## src/rtl/reg_file_cc_if.sv

```systemverilog
// Write-back handshake between the ALU result stage and the register file.
// The master presents a result; the slave (register file) returns ready.
interface reg_file_cc_if #(
   parameter int WIDTH = 16,
   parameter int AW    = 3
);
   logic             wb_valid;
   logic             wb_ready;
   logic [AW-1:0]    wb_dr;
   logic [WIDTH-1:0] wb_data;
   logic             wb_ld_cc;

   modport master (output wb_valid, wb_dr, wb_data, wb_ld_cc, input wb_ready);
   modport slave  (input wb_valid, wb_dr, wb_data, wb_ld_cc, output wb_ready);
endinterface

```

## src/rtl/reg_file_cc.sv

```systemverilog
// Register file with a one-entry write-back pending stage, read bypass from
// the pending entry, and N/Z/P condition codes updated at commit.
module reg_file_cc #(
   parameter int WIDTH = 16,
   parameter int NREGS = 8,
   localparam int AW = (NREGS > 1) ? $clog2(NREGS) : 1
) (
   input  logic             clk,
   input  logic             reset,
   reg_file_cc_if.slave     wb,
   input  logic             stall,
   input  logic [AW-1:0]    sr1,
   input  logic [AW-1:0]    sr2,
   output logic [WIDTH-1:0] sr1_out,
   output logic [WIDTH-1:0] sr2_out,
   output logic [2:0]       nzp,
   output logic             pend_valid
);

   typedef enum logic {EMPTY = 1'b0, HELD = 1'b1} state_t;

   state_t           state_q, state_d;
   logic [AW-1:0]    pend_dr_q, pend_dr_d;
   logic [WIDTH-1:0] pend_data_q, pend_data_d;
   logic             pend_ld_cc_q, pend_ld_cc_d;
   logic [2:0]       nzp_q, nzp_d;
   logic [WIDTH-1:0] regs_q [NREGS];
   logic [WIDTH-1:0] regs_d [NREGS];

   logic accept;
   logic commit;
   logic pend_in_range;

   assign pend_valid    = (state_q == HELD);
   assign nzp           = nzp_q;
   assign pend_in_range = (int'(pend_dr_q) < NREGS);

   // Pending-stage control, commit into the array and condition-code update.
   always_comb begin
      state_d      = state_q;
      pend_dr_d    = pend_dr_q;
      pend_data_d  = pend_data_q;
      pend_ld_cc_d = pend_ld_cc_q;
      nzp_d        = nzp_q;
      regs_d       = regs_q;

      wb.wb_ready = !(pend_valid && stall);
      accept      = wb.wb_valid && wb.wb_ready;
      commit      = pend_valid && !stall;

      if (commit) begin
         if (pend_in_range) begin
            regs_d[pend_dr_q] = pend_data_q;
         end
         if (pend_ld_cc_q) begin
            if (pend_data_q[WIDTH-1]) begin
               nzp_d = 3'b100;
            end else if (pend_data_q == '0) begin
               nzp_d = 3'b010;
            end else begin
               nzp_d = 3'b001;
            end
         end
      end

      case (state_q)
         EMPTY: if (accept) state_d = HELD;
         HELD:  if (!stall) state_d = accept ? HELD : EMPTY;
         default: state_d = EMPTY;
      endcase

      if (accept) begin
         pend_dr_d    = wb.wb_dr;
         pend_data_d  = wb.wb_data;
         pend_ld_cc_d = wb.wb_ld_cc;
      end
   end

   // Read ports: the held entry shadows the array; out-of-range indices read 0.
   always_comb begin
      sr1_out = '0;
      sr2_out = '0;
      if (pend_valid && pend_in_range && (sr1 == pend_dr_q)) begin
         sr1_out = pend_data_q;
      end else if (int'(sr1) < NREGS) begin
         sr1_out = regs_q[sr1];
      end
      if (pend_valid && pend_in_range && (sr2 == pend_dr_q)) begin
         sr2_out = pend_data_q;
      end else if (int'(sr2) < NREGS) begin
         sr2_out = regs_q[sr2];
      end
   end

   always_ff @(posedge clk) begin
      if (reset) begin
         state_q      <= EMPTY;
         pend_dr_q    <= '0;
         pend_data_q  <= '0;
         pend_ld_cc_q <= 1'b0;
         nzp_q        <= 3'b010;
         for (int i = 0; i < NREGS; i++) begin
            regs_q[i] <= '0;
         end
      end else begin
         state_q      <= state_d;
         pend_dr_q    <= pend_dr_d;
         pend_data_q  <= pend_data_d;
         pend_ld_cc_q <= pend_ld_cc_d;
         nzp_q        <= nzp_d;
         regs_q       <= regs_d;
      end
   end

endmodule

```

## src/flat_wrapper.sv

```systemverilog
// flat-port wrapper written by rule: the top's interface ports become plain ports
module reg_file_cc_flat 
#(
   parameter int WIDTH = 16,
   parameter int NREGS = 8,
   localparam int AW = (NREGS > 1) ? $clog2(NREGS) : 1
)
  (clk, reset, stall, sr1, sr2, sr1_out, sr2_out, nzp, pend_valid, wb_wb_valid, wb_wb_dr, wb_wb_data, wb_wb_ld_cc, wb_wb_ready);
  reg_file_cc_if #(.WIDTH(WIDTH), .AW(3)) wb_i ();
  input  logic clk;
  input  logic reset;
  input  logic stall;
  input  logic [AW-1:0] sr1;
  input  logic [AW-1:0] sr2;
  output logic [WIDTH-1:0] sr1_out;
  output logic [WIDTH-1:0] sr2_out;
  output logic [2:0] nzp;
  output logic pend_valid;
  input wire logic [$bits(wb_i.wb_valid)-1:0] wb_wb_valid;
  input wire logic [$bits(wb_i.wb_dr)-1:0] wb_wb_dr;
  input wire logic [$bits(wb_i.wb_data)-1:0] wb_wb_data;
  input wire logic [$bits(wb_i.wb_ld_cc)-1:0] wb_wb_ld_cc;
  output wire logic [$bits(wb_i.wb_ready)-1:0] wb_wb_ready;
  assign wb_i.wb_valid = wb_wb_valid;
  assign wb_i.wb_dr = wb_wb_dr;
  assign wb_i.wb_data = wb_wb_data;
  assign wb_i.wb_ld_cc = wb_wb_ld_cc;
  assign wb_wb_ready = wb_i.wb_ready;
  reg_file_cc #(.WIDTH(WIDTH), .NREGS(NREGS)) u_core (.clk(clk), .reset(reset), .wb(wb_i), .stall(stall), .sr1(sr1), .sr2(sr2), .sr1_out(sr1_out), .sr2_out(sr2_out), .nzp(nzp), .pend_valid(pend_valid));
endmodule
```

## config.mk

```make
export PLATFORM = asap7
export DESIGN_NAME = reg_file_cc_flat
export DESIGN_NICKNAME = d
export VERILOG_FILES = /design/src/rtl/reg_file_cc_if.sv /design/src/rtl/reg_file_cc.sv /design/src/flat_wrapper.sv
export SDC_FILE = /design/constraint.sdc
export NUM_CORES = 1
export LEC_CHECK = 0
export ABC_AREA = 1
export BUFFER_PORTS_ARGS = -buffer_cell BUFx2_ASAP7_75t_R
export CAP_MARGIN = 10
export CORE_MARGIN = 1.5
export CORE_UTILIZATION = 55
export CORNER = BC
export CTS_BUF_LIST = BUFx16f_ASAP7_75t_R
export DETAILED_ROUTE_END_ITERATION = 10
export GPL_TIMING_DRIVEN = 0
export PLACE_DENSITY = 0.75
export SETUP_SLACK_MARGIN = 15.0
export SLEW_MARGIN = 20
export SYNTH_ARGS = -nofsm -noshare
export SYNTH_HDL_FRONTEND = slang
export SYNTH_SLANG_ARGS = --single-unit
```

## constraint.sdc

```tcl
# times in ps, capacitances in fF
create_clock -name clk -period 307 [get_ports clk]
set_input_delay 61.4 -clock clk [delete_from_list [all_inputs] [get_ports clk]]
set_output_delay 61.4 -clock clk [all_outputs]
set_load 5 [all_outputs]
```

==> flow_summary.json, run 1 <==
{
  "wire_per_inst_um": 2.46,
  "clock-root-buffer": "BUFx16f",
  "finalWirelength_um": 3440,
  "drtIter0Drc": 185,
  "synth_comb_area_leader": "compound AO/OA/AOI/OAI gates",
  "finalHoldViolCount": 0,
  "h-tree-depth": 4,
  "insertion_delay_ps": 49,
  "synth_area_leaders": "DFFHQNx1, AOI21x1, OAI21x1, NAND2x1, OA21x2",
  "syn-cell-area_um2": 144,
  "final.setup.tns_ps": 0,
  "critPathKind": "reg2out",
  "vdd_drop_max_mv": 8.11,
  "routed.top_layer": "M5",
  "worst-path-max-fanout": 6,
  "powerDensity_nw_per_um2": 13300,
  "drv_slew": 0,
  "synthAdderAreaFrac": 0,
  "status": "finished clean",
  "nets": 1296,
  "synth_top_flop_cell": "DFFHQNx1",
  "crit_path_start_kind": "register",
  "crit_arrival_ps": 239,
  "final_cells": 1396,
  "setup_viol": 0,
  "die_area_um2": 368,
  "dr_wl_m4_um": 341,
  "num_antenna_cells": 0,
  "yosysMostFrequentCell": "AOI21x1",
  "synth_xor_area_frac": 0.00445,
  "grt-ovfl-total": 0,
  "hp-start": "wb_wb_valid",
  "ant_nets": 0,
  "synth.net_count": 1201,
  "synth_compound_area_frac": 0.412,
  "viasPerCell": 7.76,
  "startpoint": "u_core.pend_dr_q[0]",
  "yosysWarningCount": 1,
  "hold_class": "in2reg",
  "start_util": 0.560,
  "synth_top_area_cell": "DFFHQNx1",
  "post-route-period-util": 0.977,
  "track_usage": 0.112,
  "max_cap_violations": 0,
  "slew_headroom": 0.765,
  "clk_pin_slew_ps": 13,
  "required_ps": 246,
  "chipWidth_um": 19.2,
  "place_congestion": 0.593,
  "route.m3.wl_um": 1650,
  "clock-sinks": 152,
  "core_um2": 257,
  "rows": 59,
  "placedCellCount": 1350,
  "layout-drive-gt1-share": 0.312,
  "worstPathCellList": "BUFx6f, AOI21x1, NAND2x1, INVx2, NAND2x2, BUFx6f, BUFx12f, OAI21x1, OAI21x1, BUFx3",
  "num-fill-cells": 1392,
  "synth_cell_types": 25,
  "async_flop_share": 0,
  "power.leakage_nw": 104,
  "synthDominantCellAreaShare": 0.308,
  "end_kind": "output pin",
  "io_buffers": 61,
  "die_h_um": 19.2,
  "rsz0062_at_grt": "yes",
  "drt_drc_violations_left": 0,
  "timing.rr.start": "u_core.pend_dr_q[0]",
  "avgSynthCellArea_um2": 0.123,
  "ys_top_cells_by_count": "AOI21x1, NAND2x1, DFFHQNx1",
  "grt_max_degree": 17,
  "skew_ps": 6.13,
  "vias": 10835,
  "cp_slowest_stage_delay_ps": 47,
  "cts_tree": "done",
  "fmax_ghz": 3.33,
  "boundaryPins": 67,
  "synth-simple-area-share": 0.194,
  "cts_made_buffers": 17,
  "ys_ff_latch": 152,
  "min_period_ps": 300,
  "synth_cells": 1171,
  "cts_buffer_depth": 2,
  "worst_pin_slew_ps": 75.2,
  "dpl.hpwl_um": 2750,
  "cpMaxStageDelayCell": "DFFHQNx2",
  "area_growth_pct": 13.2,
  "first_pass_iters": 4,
  "grt_pass1_vias": 9786,
  "wl_m2_um": 1400,
  "ys_seq_area_frac": 0.308,
  "grt_pass1_wl_um": 5230
}
[cell usage in the layout (no fill, tap or decap), drive strengths merged]
cell type  count
AND2           5
NAND2        172
AND3           1
NOR3           3
AOI21        196
AOI211         1
OA211         20
AO21          65
XNOR2          4
OAI21        130
DFFHQN       152
NOR2         134
INV           63
BUF          200
CKINVDC        3
OA21         129
[what timing repair did]
| action | CTS | global route |
|---|---|---|
| setup endpoints to repair | 32 | 28 |
| pin swaps | 2 | 6 |
| setup buffers | 7 | 6 |
| hold buffers | 0 | 0 |
| resized for setup | 14 | 44 |
| cloned | 0 | 2 |
[cell type report]
class,count,area (um^2),share of cell area
repair buffers,76,6.68,0.0410
well taps,118,3.44,0.0211
clock buffers,19,6.09,0.0374
inverters,54,2.67,0.0164
plain buffers,105,9.29,0.0570
multi-input cells,860,88.9,0.545
flip-flops and latches,152,44.3,0.272
clock inverters,12,1.69,0.0104
[power by group]
| part | switching [W] | total, W | leakage (nW) | internal (W) |
|---|---|---|---|---|
| registers | 0.0000216 | 0.000798 | 25.0 | 0.000777 |
| clock network | 0.000375 | 0.000963 | 6.99 | 0.000588 |
| logic | 0.000260 | 0.000414 | 72.2 | 0.000155 |
[critical path: cells and delay by family (launching register included)]
kind | cells | cell delay (ps)
buf+inv | 5 | 76
flops | 1 | 47
compound gates | 3 | 31
simple gates | 2 | 28
[path summary, 6_finish.rpt]
check / slack, ps / cells past startpoint / end
worst min-delay path: 27 / 3 / u_core.pend_valid
worst min register to register: 44 / 1 / u_core.nzp[2]
worst max-delay path: 7 / 10 / sr1_out[11]
worst max register to register: 104 / 7 / u_core.regs_q[121]
[stage by stage]
| step | hold WS, ps | power [W] | area (um^2) | worst slack (ps) | utilization |
|---|---|---|---|---|---|
| 2_1_floorplan | 40.5 | 0.00114 | 144 | 52.1 | - |
| 3_3_place_gp | 42.3 | 0.00121 | 152 | 22.2 | 0.591 |
| 3_5_place_dp | 41.9 | 0.00121 | 152 | 20.7 | 0.591 |
| 4_1_cts | 23.3 | 0.00217 | 161 | 8.61 | 0.625 |
| 5_1_grt | 27.5 | 0.00222 | 163 | 1.70 | 0.634 |
| 6_report | 26.7 | 0.00218 | 163 | 6.96 | 0.634 |
[cells by family (layout without fill, tap and decap cells)]
kind of cell              Yosys count  in the layout
xor gates and xnor gates            4              4
DFF                               152            152
buffers and inverters             159            266
and+or+nand+nor                   315            315
AOI/OAI and AO/OA                 541            541
[per-layer routing]
metal / global-route usage / up-vias
M1: - / 4120
M7: 0 / -
M3: 0.222 / 628
M2: 0.280 / 6045
M5: 0.0160 / 0
M4: 0.0235 / 42
M6: 0 / 0
[state kept, by name, summed over array words and instances (netlist names)]
name	count
u_core.pend_valid	1
u_core.regs_q	128
u_core.pend_dr_q	3
u_core.nzp	3
u_core.pend_data_q	16
u_core.pend_ld_cc_q	1
Note: power is estimated with default switching activity, not from simulation.
==> run 2: changes to the inputs <==
--- a/config.mk
+++ b/config.mk
@@ -9,12 +9,13 @@
 export BUFFER_PORTS_ARGS = -buffer_cell BUFx2_ASAP7_75t_R
 export CAP_MARGIN = 10
 export CORE_MARGIN = 1.5
-export CORE_UTILIZATION = 55
+export CORE_UTILIZATION = 60
 export CORNER = BC
 export CTS_BUF_LIST = BUFx16f_ASAP7_75t_R
 export DETAILED_ROUTE_END_ITERATION = 10
 export GPL_TIMING_DRIVEN = 0
-export PLACE_DENSITY = 0.75
+export HOLD_SLACK_MARGIN = 10.0
+export PLACE_DENSITY = 0.81
 export SETUP_SLACK_MARGIN = 15.0
 export SLEW_MARGIN = 20
 export SYNTH_ARGS = -nofsm -noshare
==> flow_summary.json, run 2 (synthesis gave the netlist of run 1 again) <==
{
  "min_period_ps": 296,
  "num-fill-cells": 1231,
  "clockPowerShare": 0.448,
  "dpl.hpwl_um": 2730,
  "power.leakage_nw": 103,
  "worst_pin_slew_ps": 76.3,
  "die_h_um": 18.5,
  "ant_nets": 0,
  "io_buffers": 61,
  "largest_register_ffs": 128,
  "startpoint": "u_core.pend_dr_q[0]",
  "die_area_um2": 342,
  "crit_path_start_kind": "register",
  "max_cap_violations": 0,
  "vdd_drop_max_mv": 9.34,
  "crit_end": "sr1_out[12]",
  "r2r_end": "u_core.regs_q[41]",
  "skew_ps": 7.33,
  "layout_common_cells": "AOI21x1, NAND2x1, DFFHQNx1",
  "p_sw_w": 0.000691,
  "nets": 1299,
  "post-route-period-util": 0.963,
  "seqPwrFrac": 0.363,
  "clock-root-buffer": "BUFx16f",
  "cts_made_buffers": 17,
  "wire_per_inst_um": 2.49,
  "hold_class": "in2reg",
  "viasPerCell": 7.79,
  "grt_max_degree": 17,
  "chipWidth_um": 18.5,
  "setup_viol": 0,
  "grt-ovfl-total": 0,
  "swShare": 0.315,
  "final_common_cell": "AOI21x1",
  "clock-sinks": 152,
  "boundaryPins": 67,
  "placed_area_um2": 152,
  "slew_headroom": 0.762,
  "drtIter0Drc": 119,
  "insertion_delay_ps": 50,
  "combPwrFrac": 0.189,
  "critPathKind": "reg2out",
  "place_congestion": 0.608,
  "status": "finished clean",
  "h-tree-depth": 4,
  "finalHoldViolCount": 0,
  "fmax_ghz": 3.38,
  "cts_buffer_depth": 2,
  "ctsHoldBuffers": 0,
  "drv_slew": 0,
  "timing.rr.start": "u_core.pend_valid",
  "worst-path-max-fanout": 10,
  "rows": 56,
  "internal-power_w": 0.00150,
  "rsz0062_at_grt": "yes",
  "required_ps": 246,
  "largestRegisters": "u_core.regs_q: 128 flops, u_core.pend_data_q: 16 flops",
  "powerDensity_nw_per_um2": 13500,
  "design_area_um2": 163,
  "largest-register": "u_core.regs_q",
  "post-place-ws_ps": 21.6,
  "grt_pass1_vias": 9896,
  "core_um2": 234,
  "crit_arrival_ps": 234,
  "finalWirelength_um": 3470,
  "first_pass_iters": 4,
  "clk_pin_slew_ps": 14,
  "vias": 10853,
  "r2r_cells": 6,
  "worst_slack_ps": 11.4,
  "p_total_w": 0.00220,
  "layout-drive-gt1-share": 0.310,
  "track_usage": 0.122,
  "num_antenna_cells": 0,
  "grt_pass1_wl_um": 5330,
  "start_util": 0.617,
  "end_kind": "output pin",
  "r2r_slack_ps": 104,
  "final_util": 0.698,
  "area_growth_pct": 13.2,
  "cts_tree": "done",
  "final.setup.tns_ps": 0,
  "drt_drc_violations_left": 0
}
[run 2: per-layer routing]
metal,global-route usage,wire length (um),vias to the layer above,part of all wire
M6,0,0,0,0
M7,0,0,-,0
M3,0.251,1720,690,0.49
M5,0.0183,52,0,0.015
M1,-,-,4127,-
M2,0.293,1320,5982,0.38
M4,0.0287,385,54,0.11
[run 2: final cells by class]
class	count	area, um^2	area share
Buffer	105	9.11	0.0559
Inverter	54	2.67	0.0164
Timing Repair Buffer	79	6.66	0.0409
Clock buffer	18	5.77	0.0354
Clock inverter	14	2.78	0.0171
Multi-Input combinational cell	860	88.4	0.542
Sequential cell	152	44.3	0.272
Tap cell	112	3.27	0.0200
[run 2: how the worst min path moves through the flow]
| stage | start | to | slack, ps | cells after the start |
|---|---|---|---|---|
| 2_1_floorplan | u_core.nzp[2] | u_core.nzp[2] | 40 | 1 |
| 5_1_grt | wb_wb_valid | u_core.pend_valid | 25 | 3 |
| 4_1_cts | wb_wb_valid | u_core.pend_valid | 26 | 3 |
| 3_5_place_dp | u_core.nzp[2] | u_core.nzp[2] | 42 | 1 |
| 3_3_place_gp | u_core.nzp[2] | u_core.nzp[2] | 43 | 1 |
| 6_report | wb_wb_valid | u_core.pend_valid | 26 | 3 |
[run 2: timing repair]
item	4_1_cts	5_1_grt
pin swaps	2	3
endpoints found under the setup margin	32	32
resized for setup	24	19
setup buffers	10	8
[run 2: stage by stage]
stage          hold slack (ps)  cells
5_1_grt                   25.4   1394
4_1_cts                   25.9   1386
6_report                  25.6   1394
3_3_place_gp              43.0   1344
2_1_floorplan             40.5   1171
3_5_place_dp              42.2   1344
[run 2: critical path: stages, from the launching register on]
cell and delay (ps):
DFFHQNx2 47, BUFx6f 16, AOI21x1 8, NAND2x1 11, INVx2 7, NAND2x2 19, INVx5 10, BUFx12f 16
NAND2x1 10, OAI21x1 13, BUFx3 19
[run 2: power groups by stage]
stage	Clock (W)	Sequential [W]	Combinational (W)
after CTS	0.000981	0.000799	0.000405
final	0.000983	0.000798	0.000415
after global routing	0.00101	0.000798	0.000428
after global placement	0	0.000820	0.000390
after detailed placement	0	0.000820	0.000393
after floorplan	0	0.000818	0.000324
==> run 3: changes to the inputs <==
--- a/config.mk
+++ b/config.mk
@@ -6,9 +6,9 @@
 export NUM_CORES = 1
 export LEC_CHECK = 0
 export ABC_AREA = 1
-export BUFFER_PORTS_ARGS = -buffer_cell BUFx2_ASAP7_75t_R
+export BUFFER_PORTS_ARGS = -buffer_cell BUFx4_ASAP7_75t_R
 export CAP_MARGIN = 10
-export CORE_MARGIN = 1.5
+export CORE_MARGIN = 1
 export CORE_UTILIZATION = 60
 export CORNER = BC
 export CTS_BUF_LIST = BUFx16f_ASAP7_75t_R
@@ -16,6 +16,7 @@
 export GPL_TIMING_DRIVEN = 0
 export HOLD_SLACK_MARGIN = 10.0
 export PLACE_DENSITY = 0.81
+export REMOVE_ABC_BUFFERS = 1
 export SETUP_SLACK_MARGIN = 15.0
 export SLEW_MARGIN = 20
 export SYNTH_ARGS = -nofsm -noshare
==> flow_summary.json, run 3 (synthesis gave the netlist of run 1 again) <==
{
  "h-tree-depth": 4,
  "critical_path_depth": 9,
  "r2r_end": "u_core.regs_q[119]",
  "grt_pass1_wl_um": 4990,
  "boundaryPins": 67,
  "core_um2": 238,
  "num-fill-cells": 1128,
  "slew_headroom": 0.199,
  "min_period_ps": 298,
  "viasPerCell": 7.97,
  "required_ps": 246,
  "hp-start": "wb_wb_valid",
  "largestRegisters": "u_core.regs_q: 128 flops, u_core.pend_data_q: 16 flops",
  "drtIter0Drc": 149,
  "insertion_delay_ps": 49,
  "hold_class": "in2reg",
  "worst_pin_slew_ps": 256,
  "fmax_ghz": 3.36,
  "end_kind": "output pin",
  "critPathKind": "in2out",
  "hold_ws_ps": 32.7,
  "cp_slowest_stage_delay_ps": 31,
  "cts_buffer_depth": 2,
  "place_congestion": 0.538,
  "worst-path-max-fanout": 21,
  "post-route-period-util": 0.969,
  "nets": 1218,
  "path_delay_family": "buffers and inverters",
  "dr_wl_m4_um": 407,
  "largest_register_ffs": 128,
  "rows": 57,
  "design_area_um2": 164,
  "finalWirelength_um": 3320,
  "powerDensity_nw_per_um2": 13900,
  "vias": 10486,
  "clock-root-buffer": "BUFx16f",
  "worstPathCellList": "BUFx24, XNOR2x2, NOR2x2, NAND2x2, BUFx6f, BUFx12f, OAI21x1, OAI21x1, BUFx6f",
  "max_cap_violations": 0,
  "cts_made_buffers": 17,
  "startpoint": "sr1[1]",
  "grt_pass1_vias": 9377,
  "clk_pin_slew_ps": 10,
  "r2r_slack_ps": 37,
  "skew_ps": 6.23,
  "num_antenna_cells": 0,
  "ant_nets": 0,
  "cpMaxStageDelayCell": "XNOR2x2",
  "setup_viol": 0,
  "r2r_cells": 4,
  "layout_common_cells": "AOI21x1, NAND2x1, DFFHQNx1",
  "wl_m2_um": 1200,
  "wire_per_inst_um": 2.52,
  "placed_area_um2": 148,
  "chipWidth_um": 17.5,
  "crit_arrival_ps": 236,
  "finalHoldViolCount": 0,
  "final_common_cell": "AOI21x1",
  "rsz0062_at_grt": "yes",
  "drt_drc_violations_left": 0,
  "drv_slew": 0,
  "io_buffers": 66,
  "largest-register": "u_core.regs_q",
  "grt-ovfl-total": 0,
  "status": "finished clean",
  "path_buf_inv": 4,
  "dpl.hpwl_um": 1770,
  "layout-drive-gt1-share": 0.269,
  "timing.rr.start": "u_core.pend_valid",
  "die_h_um": 17.5,
  "cts_tree": "done",
  "route.m3.wl_um": 1670,
  "crit_path_start_kind": "input port",
  "first_pass_iters": 4,
  "area_growth_pct": 13.9,
  "power.leakage_nw": 108,
  "final_util": 0.690,
  "clock-sinks": 152,
  "vdd_drop_max_mv": 7.07,
  "ctsHoldBuffers": 0,
  "crit_end": "sr1_out[9]",
  "track_usage": 0.131,
  "grt_max_degree": 53,
  "die_area_um2": 306,
  "start_util": 0.606
}
run 3: cell types whose count changed in the layout (fill, tap and decap cells not counted), sizes merged:
cell / change
BUF: -77
CKINVDC: -4
run 3: area by class of cell:
| class | instances | area, um^2 | area share |
|---|---|---|---|
| timing repair inverter | 1 | 0.102 | 0.000622 |
| timing repair buffer | 102 | 16.4 | 0.0997 |
| clock inverter | 9 | 0.554 | 0.00338 |
| clock buffer | 23 | 7.38 | 0.0450 |
| multi-input combinational | 860 | 88.6 | 0.540 |
| sequential | 152 | 44.4 | 0.270 |
| tap | 114 | 3.32 | 0.0203 |
| inverter | 54 | 3.38 | 0.0206 |
run 3: routing by layer:
metal / global-route usage / vias up / part of all wire
M1: - / 3965 / -
M2: 0.312 / 5737 / 0.36
M3: 0.269 / 724 / 0.50
M4: 0.0300 / 60 / 0.12
M5: 0.0229 / 0 / 0.014
M6: 0 / 0 / 0
M7: 0 / - / 0
run 3: how the worst min path moves through the flow:
stage / end / cells past startpoint
5_1_grt: u_core.pend_valid / 3
3_3_place_gp: u_core.nzp[2] / 1
3_5_place_dp: u_core.nzp[2] / 1
6_report: u_core.pend_valid / 3
4_1_cts: u_core.pend_valid / 3
2_1_floorplan: u_core.nzp[2] / 1
run 3: power breakdown:
part | total (W) | internal (W) | switching (W)
Sequential | 0.000801 | 0.000778 | 0.0000230
Clock | 0.00104 | 0.000689 | 0.000350
Combinational | 0.000441 | 0.000184 | 0.000256
run 3: what timing repair did:
item	4_1_cts	5_1_grt
setup buffers	17	2
endpoints found under the setup margin	32	30
cloned	6	2
pin swaps	9	10
resized for setup	95	33
run 3: per-stage QoR:
step | setup TNS, ps | total power [W] | std cells | setup WS (ps)
final | 0 | 0.00228 | 1315 | 9.38
after detailed placement | -3605 | 0.00122 | 1254 | -120
after floorplan | -444 | 0.00108 | 1066 | -13.9
after global placement | -8641 | 0.00122 | 1246 | -225
after global routing | 0 | 0.00232 | 1315 | 4.58
after CTS | 0 | 0.00226 | 1309 | 11.0
run 3: worst min-delay path: stages:
cell     delay (ps)
BUFx4            16
INVx1             6
AOI21x1           7
